File: src/rtl/sim_vga_tx_pkg.sv
// Shared types and constants for the SimIO VGA test-pattern transmitter.
package sim_vga_tx_pkg;

  // Default 640x480@60 timing
  localparam int unsigned DEF_H_ACTIVE = 640;
  localparam int unsigned DEF_H_FP     = 16;
  localparam int unsigned DEF_H_SYNC   = 96;
  localparam int unsigned DEF_H_BP     = 48;
  localparam int unsigned DEF_V_ACTIVE = 480;
  localparam int unsigned DEF_V_FP     = 10;
  localparam int unsigned DEF_V_SYNC   = 2;
  localparam int unsigned DEF_V_BP     = 33;

  typedef enum logic [1:0] {
    PAT_BARS     = 2'd0,
    PAT_CHECKER  = 2'd1,
    PAT_GRADIENT = 2'd2,
    PAT_WHITE    = 2'd3
  } pattern_e;

  typedef struct packed {
    logic [1:0] r;
    logic [1:0] g;
    logic [1:0] b;
  } rgb222_t;

  localparam rgb222_t RGB_BLACK = 6'b00_00_00;
  localparam rgb222_t RGB_WHITE = 6'b11_11_11;

  // Colour bars, left to right, packed as {r, g, b}
  localparam logic [5:0] BAR_COLORS [8] = '{
    6'b11_11_11,  // white
    6'b11_11_00,  // yellow
    6'b00_11_11,  // cyan
    6'b00_11_00,  // green
    6'b11_00_11,  // magenta
    6'b11_00_00,  // red
    6'b00_00_11,  // blue
    6'b00_00_00   // black
  };

endpackage

File: src/rtl/sim_vga_tx_timing.sv
// Horizontal/vertical raster counters and raw (unregistered) sync, enable and position flags.
module sim_vga_tx_timing
  import sim_vga_tx_pkg::*;
#(
  parameter int unsigned H_ACTIVE = DEF_H_ACTIVE,
  parameter int unsigned H_FP     = DEF_H_FP,
  parameter int unsigned H_SYNC   = DEF_H_SYNC,
  parameter int unsigned H_BP     = DEF_H_BP,
  parameter int unsigned V_ACTIVE = DEF_V_ACTIVE,
  parameter int unsigned V_FP     = DEF_V_FP,
  parameter int unsigned V_SYNC   = DEF_V_SYNC,
  parameter int unsigned V_BP     = DEF_V_BP,
  localparam int unsigned H_TOTAL = H_ACTIVE + H_FP + H_SYNC + H_BP,
  localparam int unsigned V_TOTAL = V_ACTIVE + V_FP + V_SYNC + V_BP,
  localparam int unsigned HW      = $clog2(H_TOTAL),
  localparam int unsigned VW      = $clog2(V_TOTAL),
  localparam int unsigned XW      = $clog2(H_ACTIVE),
  localparam int unsigned YW      = $clog2(V_ACTIVE)
) (
  input  logic          clk_i,
  input  logic          rst_i,
  output logic [HW-1:0] h_cnt_o,
  output logic [VW-1:0] v_cnt_o,
  output logic [XW-1:0] x_o,
  output logic [YW-1:0] y_o,
  output logic          de_o,
  output logic          hs_act_o,
  output logic          vs_act_o,
  output logic          frame_start_o,
  output logic          frame_end_o
);

  logic [HW-1:0] h_cnt_q, h_cnt_d;
  logic [VW-1:0] v_cnt_q, v_cnt_d;
  logic          h_last, v_last;

  // Next-state: h wraps every line, v advances only when h wraps
  always_comb begin
    h_last  = (h_cnt_q == HW'(H_TOTAL - 1));
    v_last  = (v_cnt_q == VW'(V_TOTAL - 1));
    h_cnt_d = h_last ? '0 : h_cnt_q + HW'(1);
    v_cnt_d = v_cnt_q;
    if (h_last) begin
      v_cnt_d = v_last ? '0 : v_cnt_q + VW'(1);
    end
  end

  // Counter registers with synchronous reset
  always_ff @(posedge clk_i) begin
    if (rst_i) begin
      h_cnt_q <= '0;
      v_cnt_q <= '0;
    end else begin
      h_cnt_q <= h_cnt_d;
      v_cnt_q <= v_cnt_d;
    end
  end

  // Raw region decode from the current counter values
  always_comb begin
    h_cnt_o       = h_cnt_q;
    v_cnt_o       = v_cnt_q;
    x_o           = h_cnt_q[XW-1:0];
    y_o           = v_cnt_q[YW-1:0];
    de_o          = (h_cnt_q < HW'(H_ACTIVE)) && (v_cnt_q < VW'(V_ACTIVE));
    hs_act_o      = (h_cnt_q >= HW'(H_ACTIVE + H_FP)) &&
                    (h_cnt_q <  HW'(H_ACTIVE + H_FP + H_SYNC));
    vs_act_o      = (v_cnt_q >= VW'(V_ACTIVE + V_FP)) &&
                    (v_cnt_q <  VW'(V_ACTIVE + V_FP + V_SYNC));
    frame_start_o = (h_cnt_q == '0) && (v_cnt_q == '0);
    frame_end_o   = h_last && v_last;
  end

endmodule

File: src/rtl/sim_vga_tx.sv
// VGA test-pattern transmitter (RGB222 + HSYNC/VSYNC) feeding the SimIO VGA sink.
// Optional build macro SIMIO_VGA_TX_FRAME_CNT_EN adds frame_cnt_o and a scrolling gradient.
module sim_vga_tx
  import sim_vga_tx_pkg::*;
#(
  parameter int unsigned H_ACTIVE = DEF_H_ACTIVE,
  parameter int unsigned H_FP     = DEF_H_FP,
  parameter int unsigned H_SYNC   = DEF_H_SYNC,
  parameter int unsigned H_BP     = DEF_H_BP,
  parameter int unsigned V_ACTIVE = DEF_V_ACTIVE,
  parameter int unsigned V_FP     = DEF_V_FP,
  parameter int unsigned V_SYNC   = DEF_V_SYNC,
  parameter int unsigned V_BP     = DEF_V_BP,
  parameter bit          HS_POL   = 1'b0,
  parameter bit          VS_POL   = 1'b0,
  localparam int unsigned HW = $clog2(H_ACTIVE + H_FP + H_SYNC + H_BP),
  localparam int unsigned VW = $clog2(V_ACTIVE + V_FP + V_SYNC + V_BP),
  localparam int unsigned XW = $clog2(H_ACTIVE),
  localparam int unsigned YW = $clog2(V_ACTIVE)
) (
  input  logic          clk_i,
  input  logic          rst_i,
  input  logic [1:0]    pattern_sel_i,
  output logic [1:0]    r_o,
  output logic [1:0]    g_o,
  output logic [1:0]    b_o,
  output logic          hs_o,
  output logic          vs_o,
  output logic          de_o,
  output logic [XW-1:0] x_o,
  output logic [YW-1:0] y_o,
`ifdef SIMIO_VGA_TX_FRAME_CNT_EN
  output logic [15:0]   frame_cnt_o,
`endif
  output logic          frame_start_o
);

  logic [HW-1:0] h_cnt;
  logic [VW-1:0] v_cnt;
  logic [XW-1:0] x_raw;
  logic [YW-1:0] y_raw;
  logic          de_raw, hs_act, vs_act, fs_raw, frame_end;

  sim_vga_tx_timing #(
    .H_ACTIVE (H_ACTIVE),
    .H_FP     (H_FP),
    .H_SYNC   (H_SYNC),
    .H_BP     (H_BP),
    .V_ACTIVE (V_ACTIVE),
    .V_FP     (V_FP),
    .V_SYNC   (V_SYNC),
    .V_BP     (V_BP)
  ) u_timing (
    .clk_i         (clk_i),
    .rst_i         (rst_i),
    .h_cnt_o       (h_cnt),
    .v_cnt_o       (v_cnt),
    .x_o           (x_raw),
    .y_o           (y_raw),
    .de_o          (de_raw),
    .hs_act_o      (hs_act),
    .vs_act_o      (vs_act),
    .frame_start_o (fs_raw),
    .frame_end_o   (frame_end)
  );

  pattern_e pat_q;

  // Pattern request is only taken on the last pixel of a frame, so frames never tear
  always_ff @(posedge clk_i) begin
    if (rst_i || frame_end) begin
      pat_q <= pattern_e'(pattern_sel_i);
    end
  end

`ifdef SIMIO_VGA_TX_FRAME_CNT_EN
  logic [15:0] frame_cnt_q;

  // Frame index at the counter stage, stepped when the raster wraps to (0,0)
  always_ff @(posedge clk_i) begin
    if (rst_i) begin
      frame_cnt_q <= '0;
    end else if (frame_end) begin
      frame_cnt_q <= frame_cnt_q + 16'd1;
    end
  end
`endif

  logic [9:0] px, py, gx;
  logic [2:0] bar_idx;
  rgb222_t    pix;
  logic       unused_bits;

  // Pixel colour from the raster position; bar index built from comparators
  always_comb begin
    px = 10'(h_cnt);
    py = 10'(v_cnt);
    gx = px;
`ifdef SIMIO_VGA_TX_FRAME_CNT_EN
    gx = px + frame_cnt_q[9:0];
`endif
    bar_idx = '0;
    for (int unsigned k = 1; k < 8; k++) begin
      if (h_cnt >= HW'(k * (H_ACTIVE / 8))) begin
        bar_idx = bar_idx + 3'd1;
      end
    end
    pix = RGB_BLACK;
    unique case (pat_q)
      PAT_BARS:     pix = rgb222_t'(BAR_COLORS[bar_idx]);
      PAT_CHECKER:  pix = (px[5] ^ py[5]) ? RGB_WHITE : RGB_BLACK;
      PAT_GRADIENT: begin
        pix.r = gx[7:6];
        pix.g = py[7:6];
        pix.b = gx[9:8];
      end
      PAT_WHITE:    pix = RGB_WHITE;
      default:      pix = RGB_BLACK;
    endcase
  end

  assign unused_bits = ^{py[9:8], py[4:0], gx[5:0]};

  rgb222_t rgb_q;

  // Output stage: one cycle behind the counters, all outputs aligned
  always_ff @(posedge clk_i) begin
    if (rst_i) begin
      rgb_q         <= RGB_BLACK;
      hs_o          <= ~HS_POL;
      vs_o          <= ~VS_POL;
      de_o          <= 1'b0;
      x_o           <= '0;
      y_o           <= '0;
      frame_start_o <= 1'b0;
    end else begin
      rgb_q         <= de_raw ? pix : RGB_BLACK;
      hs_o          <= hs_act ? HS_POL : ~HS_POL;
      vs_o          <= vs_act ? VS_POL : ~VS_POL;
      de_o          <= de_raw;
      x_o           <= de_raw ? x_raw : '0;
      y_o           <= de_raw ? y_raw : '0;
      frame_start_o <= fs_raw;
    end
  end

`ifdef SIMIO_VGA_TX_FRAME_CNT_EN
  // Frame count registered alongside the pixel it belongs to
  always_ff @(posedge clk_i) begin
    if (rst_i) begin
      frame_cnt_o <= '0;
    end else begin
      frame_cnt_o <= frame_cnt_q;
    end
  end
`endif

  assign r_o = rgb_q.r;
  assign g_o = rgb_q.g;
  assign b_o = rgb_q.b;

endmodule
File: config.mk
export PLATFORM = asap7
export DESIGN_NAME = sim_vga_tx
export DESIGN_NICKNAME = d
export VERILOG_FILES = /design/src/rtl/sim_vga_tx_pkg.sv /design/src/rtl/sim_vga_tx_timing.sv /design/src/rtl/sim_vga_tx.sv
export SDC_FILE = /design/constraint.sdc
export NUM_CORES = 1
export LEC_CHECK = 0
export ABC_AREA = 1
export BUFFER_PORTS_ARGS = -buffer_cell BUFx2_ASAP7_75t_R
export CORE_ASPECT_RATIO = 1.2
export CORE_MARGIN = 1
export CORE_UTILIZATION = 30
export CORNER = WC
export DETAILED_ROUTE_END_ITERATION = 12
export PLACE_DENSITY_LB_ADDON = 0.1
export RECOVER_POWER = 25
export SYNTH_ARGS = -nofsm -noshare
export SYNTH_HDL_FRONTEND = slang
export SYNTH_SLANG_ARGS = --single-unit
File: constraint.sdc
# times in ps, capacitances in fF
create_clock -name clk_i -period 350 [get_ports clk_i]
set_input_delay 70 -clock clk_i [delete_from_list [all_inputs] [get_ports clk_i]]
set_output_delay 70 -clock clk_i [all_outputs]
set_load 10 [all_outputs]
* Yosys cells after proc, flatten, opt, wreduce, memory -nomap -nowiden
Memory sizes are Yosys's and may differ from the RTL's. Index checks and enable logic that the tools add are counted.
Cells by class: reductions and logical operators 11, multiplexer cells 14, $add $sub $neg 8, eq/ne operators 5, $lt $le $gt $ge 14, bitwise gates (word level) 3
Operators with widths (number):
- $ge 10x9->1 const B | 4
- $pmux 6 s4 | 1
- $add 10x1->10 const B | 2
- $eq 10x10->1 const B | 2
- $ge 10x10->1 const B | 2
- $ge 10x8->1 const B | 2
- $logic_not 10->1 | 2
- $lt 10x10->1 const B | 2
- $lt 10x9->1 const B | 2
- $add 3x1->3 const B | 6
- $mux 3 | 6
- $mux 6 | 3
- $ge 10x7->1 const B | 1
- $mux 10 | 1
- $logic_and 1x1->1 | 5
- $eq 2x2->1 const B | 2
- $ge 4x4->1 const B | 1
- $not 3->4 | 1
- $reduce_or 2->1 | 2
- $mux 1 | 3
- $eq 2x1->1 const B | 1
- $logic_not 2->1 | 1
- $logic_or 1x1->1 | 1
- $not 1->1 | 1
- $xor 1x1->1 | 1
Word-level totals: word-level logic and storage cells 68, output and inout port bits 29, flip-flop bits (word level) 51, bits in read-only memories 48, memories 1
Memories:
- (name not given) | words 8, width 6, read ports 1, clocked after memory_dff 0, wr ports 0, line sim_vga_tx.sv:110 | PAT_BARS: pix = rgb222_t'(BAR_COLORS[bar_idx]);

* Logic depth before layout (Yosys ltp)
depth after elaboration 19, gate-level depth with buffers 8

* Modules after synthesis
A second synthesis with hierarchy kept.
Second synthesis, totals: cell total of the unflattened synthesis 317, area total of the unflattened synthesis 38.564 µm²
Modules (own cells, without submodules):
- sim_vga_tx_timing | area each 20.441 µm², times used 1, sequential area each 5.832 µm², cells an instance 174
- sim_vga_tx | area each 18.123 µm², times used 1, sequential area each 9.040 µm², cells an instance 143

* Worst setup path before layout
OpenSTA, ideal clock, no wires.
path kind flip-flop to flip-flop, start register u_timing.h_cnt_q[0], in the netlist u_timing.h_cnt_o[0], end register u_timing.h_cnt_q[3], in the netlist u_timing.h_cnt_o[3], required time 320.0 ps, period minus slack after synthesis 395.3 ps, cell stages (with the launch flop) 7, slack -45.3 ps, arrival time 365.3 ps, cells stage by stage DFFHQNx1 > NOR2x2 > NAND3x2 > NOR3x1 > NAND2x2 > BUFx6f > AND4x2
On the way: cells in the longest elaborated chain, start to end 2, elaborated cells between the ends (all ways) 3
Ends and longest elaborated chain:
- start, declared | line sim_vga_tx_timing.sv:33 | logic [HW-1:0] h_cnt_q, h_cnt_d;
- start signal, assigned | line sim_vga_tx_timing.sv:54 | h_cnt_q <= h_cnt_d;
- parallel branches: the longest is 2 deep, another holds $add 10x1->10
Parallel ways; which one is timed is not known. A chain may end at the register's enable or synchronous reset.

* Worst setup path in the final report
start register u_timing.v_cnt_q[6], in the netlist u_timing.v_cnt_o[6], end register rgb_q (netlist bit r_o[0])
On the way: cells in the longest elaborated chain, start to end 4
Ends and longest elaborated chain:
- start, declared | line sim_vga_tx_timing.sv:34 | logic [VW-1:0] v_cnt_q, v_cnt_d;
- start signal, assigned | line sim_vga_tx_timing.sv:55 | v_cnt_q <= v_cnt_d;
- $lt 10x9->1 | line sim_vga_tx_timing.sv:65 | de_o = (h_cnt_q < HW'(H_ACTIVE)) && (v_cnt_q < VW'(V_ACTIVE));
- $logic_and 1x1->1 | line sim_vga_tx_timing.sv:65
- $not 1->1 (no line)
- $reduce_or 2->1 (no line)
- end signal, assigned | line sim_vga_tx.sv:137 | rgb_q <= de_raw ? pix : RGB_BLACK;
- end, declared | line sim_vga_tx.sv:124 | rgb222_t rgb_q;
No other way between the ends.

==> flow_summary.toml <==
[outcome]
run_status = "finished, violations left"
failed_checks = "negative setup slack"

[sta]
rsz0062_at_grt = "true"
max_freq_mhz = 2820
layout_min_cycle_time_ps = 355
finalCritPeriodShare = 1.01
slew_violations = 0
maxSlewHeadroom = 0.737
finalSetupViolCount = 6
hold_viol = 0
skew_ps = 7.16
worst_pin_slew_ps = 84.3
final.setup.worst_slack_ps = -5.15
fin_hold_ws_ps = 14.0

[floorplanning]
core_area_um2 = 125
die_x_um = 12.3
pin_count = 33
initial_core_util = 0.307
die_h_um = 14.4
rows = 45
fp.dieArea_um2 = 177

[drt]
ant_nets = 0
vias_per_cell = 5.26
wl_um = 774
wl_per_cell_um = 1.54
num_vias = 2640
dr.pass1.iters = 4
wl_m4_um = 39
drt_iter0_drc = 33
drcViolationCount = 0
wl_m2_um = 301
wl_m3_um = 412
top_layer = "M5"

[yosys]
synth-seq-cells = 51
avgSynthCellArea_um2 = 0.129
synth_fp_nets = 300
seq_area_frac_synth = 0.389
synthDistinctLibCells = 28
syn_inst = 296
yosysWarnings = 1
synth_area_um2 = 38.3

[layout]
postLayoutCellArea_um2 = 51.3
area_growth_pct = 34.0
drive_gt1_frac = 0.468
diodes = 0
layout.nets = 415
fillers = 678

[critical_path]
worst_ep_arrival_time_ps = 421
cp-start-kind = "register"
required_ps = 415
reg2reg_depth = 6
endpoint_kind = "register"
crit_type = "register to register"
critPathMaxFanout = 18

[run]
maxCapViolations = 0

[placed_design]
dp_hpwl_um = 639
globalplace.congestion = 0.548
detailed_place.area_um2 = 48.4
io_buffer_count = 32

[grt]
grt-ovfl-total = 0
grt_first_pass_wirelength_mm = 1.26
grt_pass1_vias = 2582
grt_max_degree = 19
grt_usage = 0.0564

[clock_tree]
cts_tree = "built"
clk_path_buf_depth = 2
cts_sinks = 51
cts_buffers = 5
cts_root_buf = "BUFx4"
clkTransAtPathRegs_ps = 45
htreeDepth = 2
insertion_delay_ps = 86

[power_and_ir_drop]
p_leak_nw = 708
power_density_nw_per_um2 = 4940
peakVddDrop_mv = 1.99

[min_path]
min_path_type = "input pin to register"
hold_depth = 3
logic make-up after synthesis:
| family | synth area share |
|---|---|
| AOI/OAI and AO/OA | 0.149 |
| xor gates and xnor gates | 0.0293 |
| buffers and inverters | 0.119 |
| DFF | 0.389 |
| and+or+nand+nor | 0.314 |
cell usage in the layout (no fill, tap or decap), types with 9 or more instances in the layout:
cell type and n:
NAND2x2 9, BUFx2 104, INVx1 52, BUFx3 10, NOR2x1 25, AOI21x1 26
DFFHQNx1 51, NOR2x2 15, NAND2x1 21, AND2x2 9
critical path, cell delays in order, from the launching register on:
cell	delay, ps
DFFHQNx1	109
NOR2x2	35
NAND3x2	27
INVx2	14
OR4x1	60
BUFx10	50
AOI21x1	27
power breakdown:
part           total (W)  internal [W]  switching, W
logic          0.0000393     0.0000133     0.0000254
clock network  0.0000730     0.0000280     0.0000450
registers       0.000141      0.000139    0.00000154
total           0.000253      0.000181     0.0000719
Yosys cell counts:
library cell / number / area share
OR3x1: 1 / 0.0023
AND3x1: 8 / 0.018
BUFx12f: 2 / 0.014
OA21x2: 8 / 0.021
AND5x1: 2 / 0.0061
AOI211x1: 1 / 0.0046
BUFx6f: 5 / 0.019
BUFx4f: 2 / 0.0061
OR4x1: 3 / 0.0080
OR5x1: 1 / 0.0030
INVx2: 1 / 0.0015
AND2x2: 9 / 0.021
NOR2x2: 5 / 0.019
NAND2x2: 2 / 0.0076
OAI21x1: 7 / 0.021
XOR2x2: 7 / 0.029
NAND3x1: 10 / 0.042
NOR3x1: 7 / 0.029
AO21x1: 8 / 0.018
AOI22x1: 1 / 0.0038
AND4x2: 2 / 0.0061
BUFx3: 6 / 0.014
DFFHQNx1: 51 / 0.39
AOI21x1: 26 / 0.079
NAND3x2: 1 / 0.0076
NOR2x1: 35 / 0.080
NAND2x1: 28 / 0.064
INVx1: 57 / 0.065
metal layers:
layer | up-vias | global-route usage
M2 | 1401 | 0.118
M3 | 76 | 0.123
M4 | 25 | 0.0139
M7 | - | 0
M1 | 1138 | -
M5 | 0 | 0.0163
M6 | 0 | 0
worst paths after layout:
path | endpoint | slack, ps | startpoint
setup reg to reg | r_o[0]$_SDFF_PP0_ | -5 | u_timing.v_cnt_o[6]$_SDFFE_PP0P_
hold reg to reg | x_o[3]$_SDFF_PP0_ | 100 | u_timing.h_cnt_o[3]$_SDFF_PP0_
hold / removal | pat_q[0]$_DFFE_PP_ | 14 | pattern_sel_i[0]
setup / recovery | r_o[0]$_SDFF_PP0_ | -5 | u_timing.v_cnt_o[6]$_SDFFE_PP0P_
final cells by class:
type | count | area, um2 | share of cell area
inverters | 58 | 2.64 | 0.0515
clock buffers | 7 | 0.700 | 0.0136
flip-flops and latches | 51 | 14.9 | 0.290
multi-input cells | 172 | 20.5 | 0.399
clock inverters | 1 | 0.102 | 0.00199
well taps | 90 | 2.62 | 0.0512
repair buffers | 123 | 9.87 | 0.192
flip-flops by register name, summed over array words and instances (netlist names):
register / cells
de_o: 1
g_o: 2
frame_start_o: 1
vs_o: 1
b_o: 2
y_o: 9
pat_q: 2
hs_o: 1
u_timing.h_cnt_o: 10
u_timing.v_cnt_o: 10
x_o: 10
r_o: 2
metrics by stage:
stage / TNS (ps) / power [W] / std cells / setup slack (ps) / util
after floorplan: -934 / 0.000178 / 296 / -43.7 / -
after global placement: -15.4 / 0.000185 / 478 / -5.14 / 0.388
after detailed placement: -28.3 / 0.000185 / 478 / -5.08 / 0.388
after CTS: -11.5 / 0.000256 / 497 / -2.98 / 0.406
after global routing: -318 / 0.000261 / 502 / -15.7 / 0.411
final: -22.1 / 0.000253 / 502 / -5.15 / 0.411
repair_timing:
action	4_1_cts	5_1_grt
setup endpoints to repair	29	43
hold buffers	0	0
hold endpoints to repair	0	0
gates resized for setup	7	8
setup buffers	11	5
pin swaps	5	8
Power figures use the tool's default switching activity.
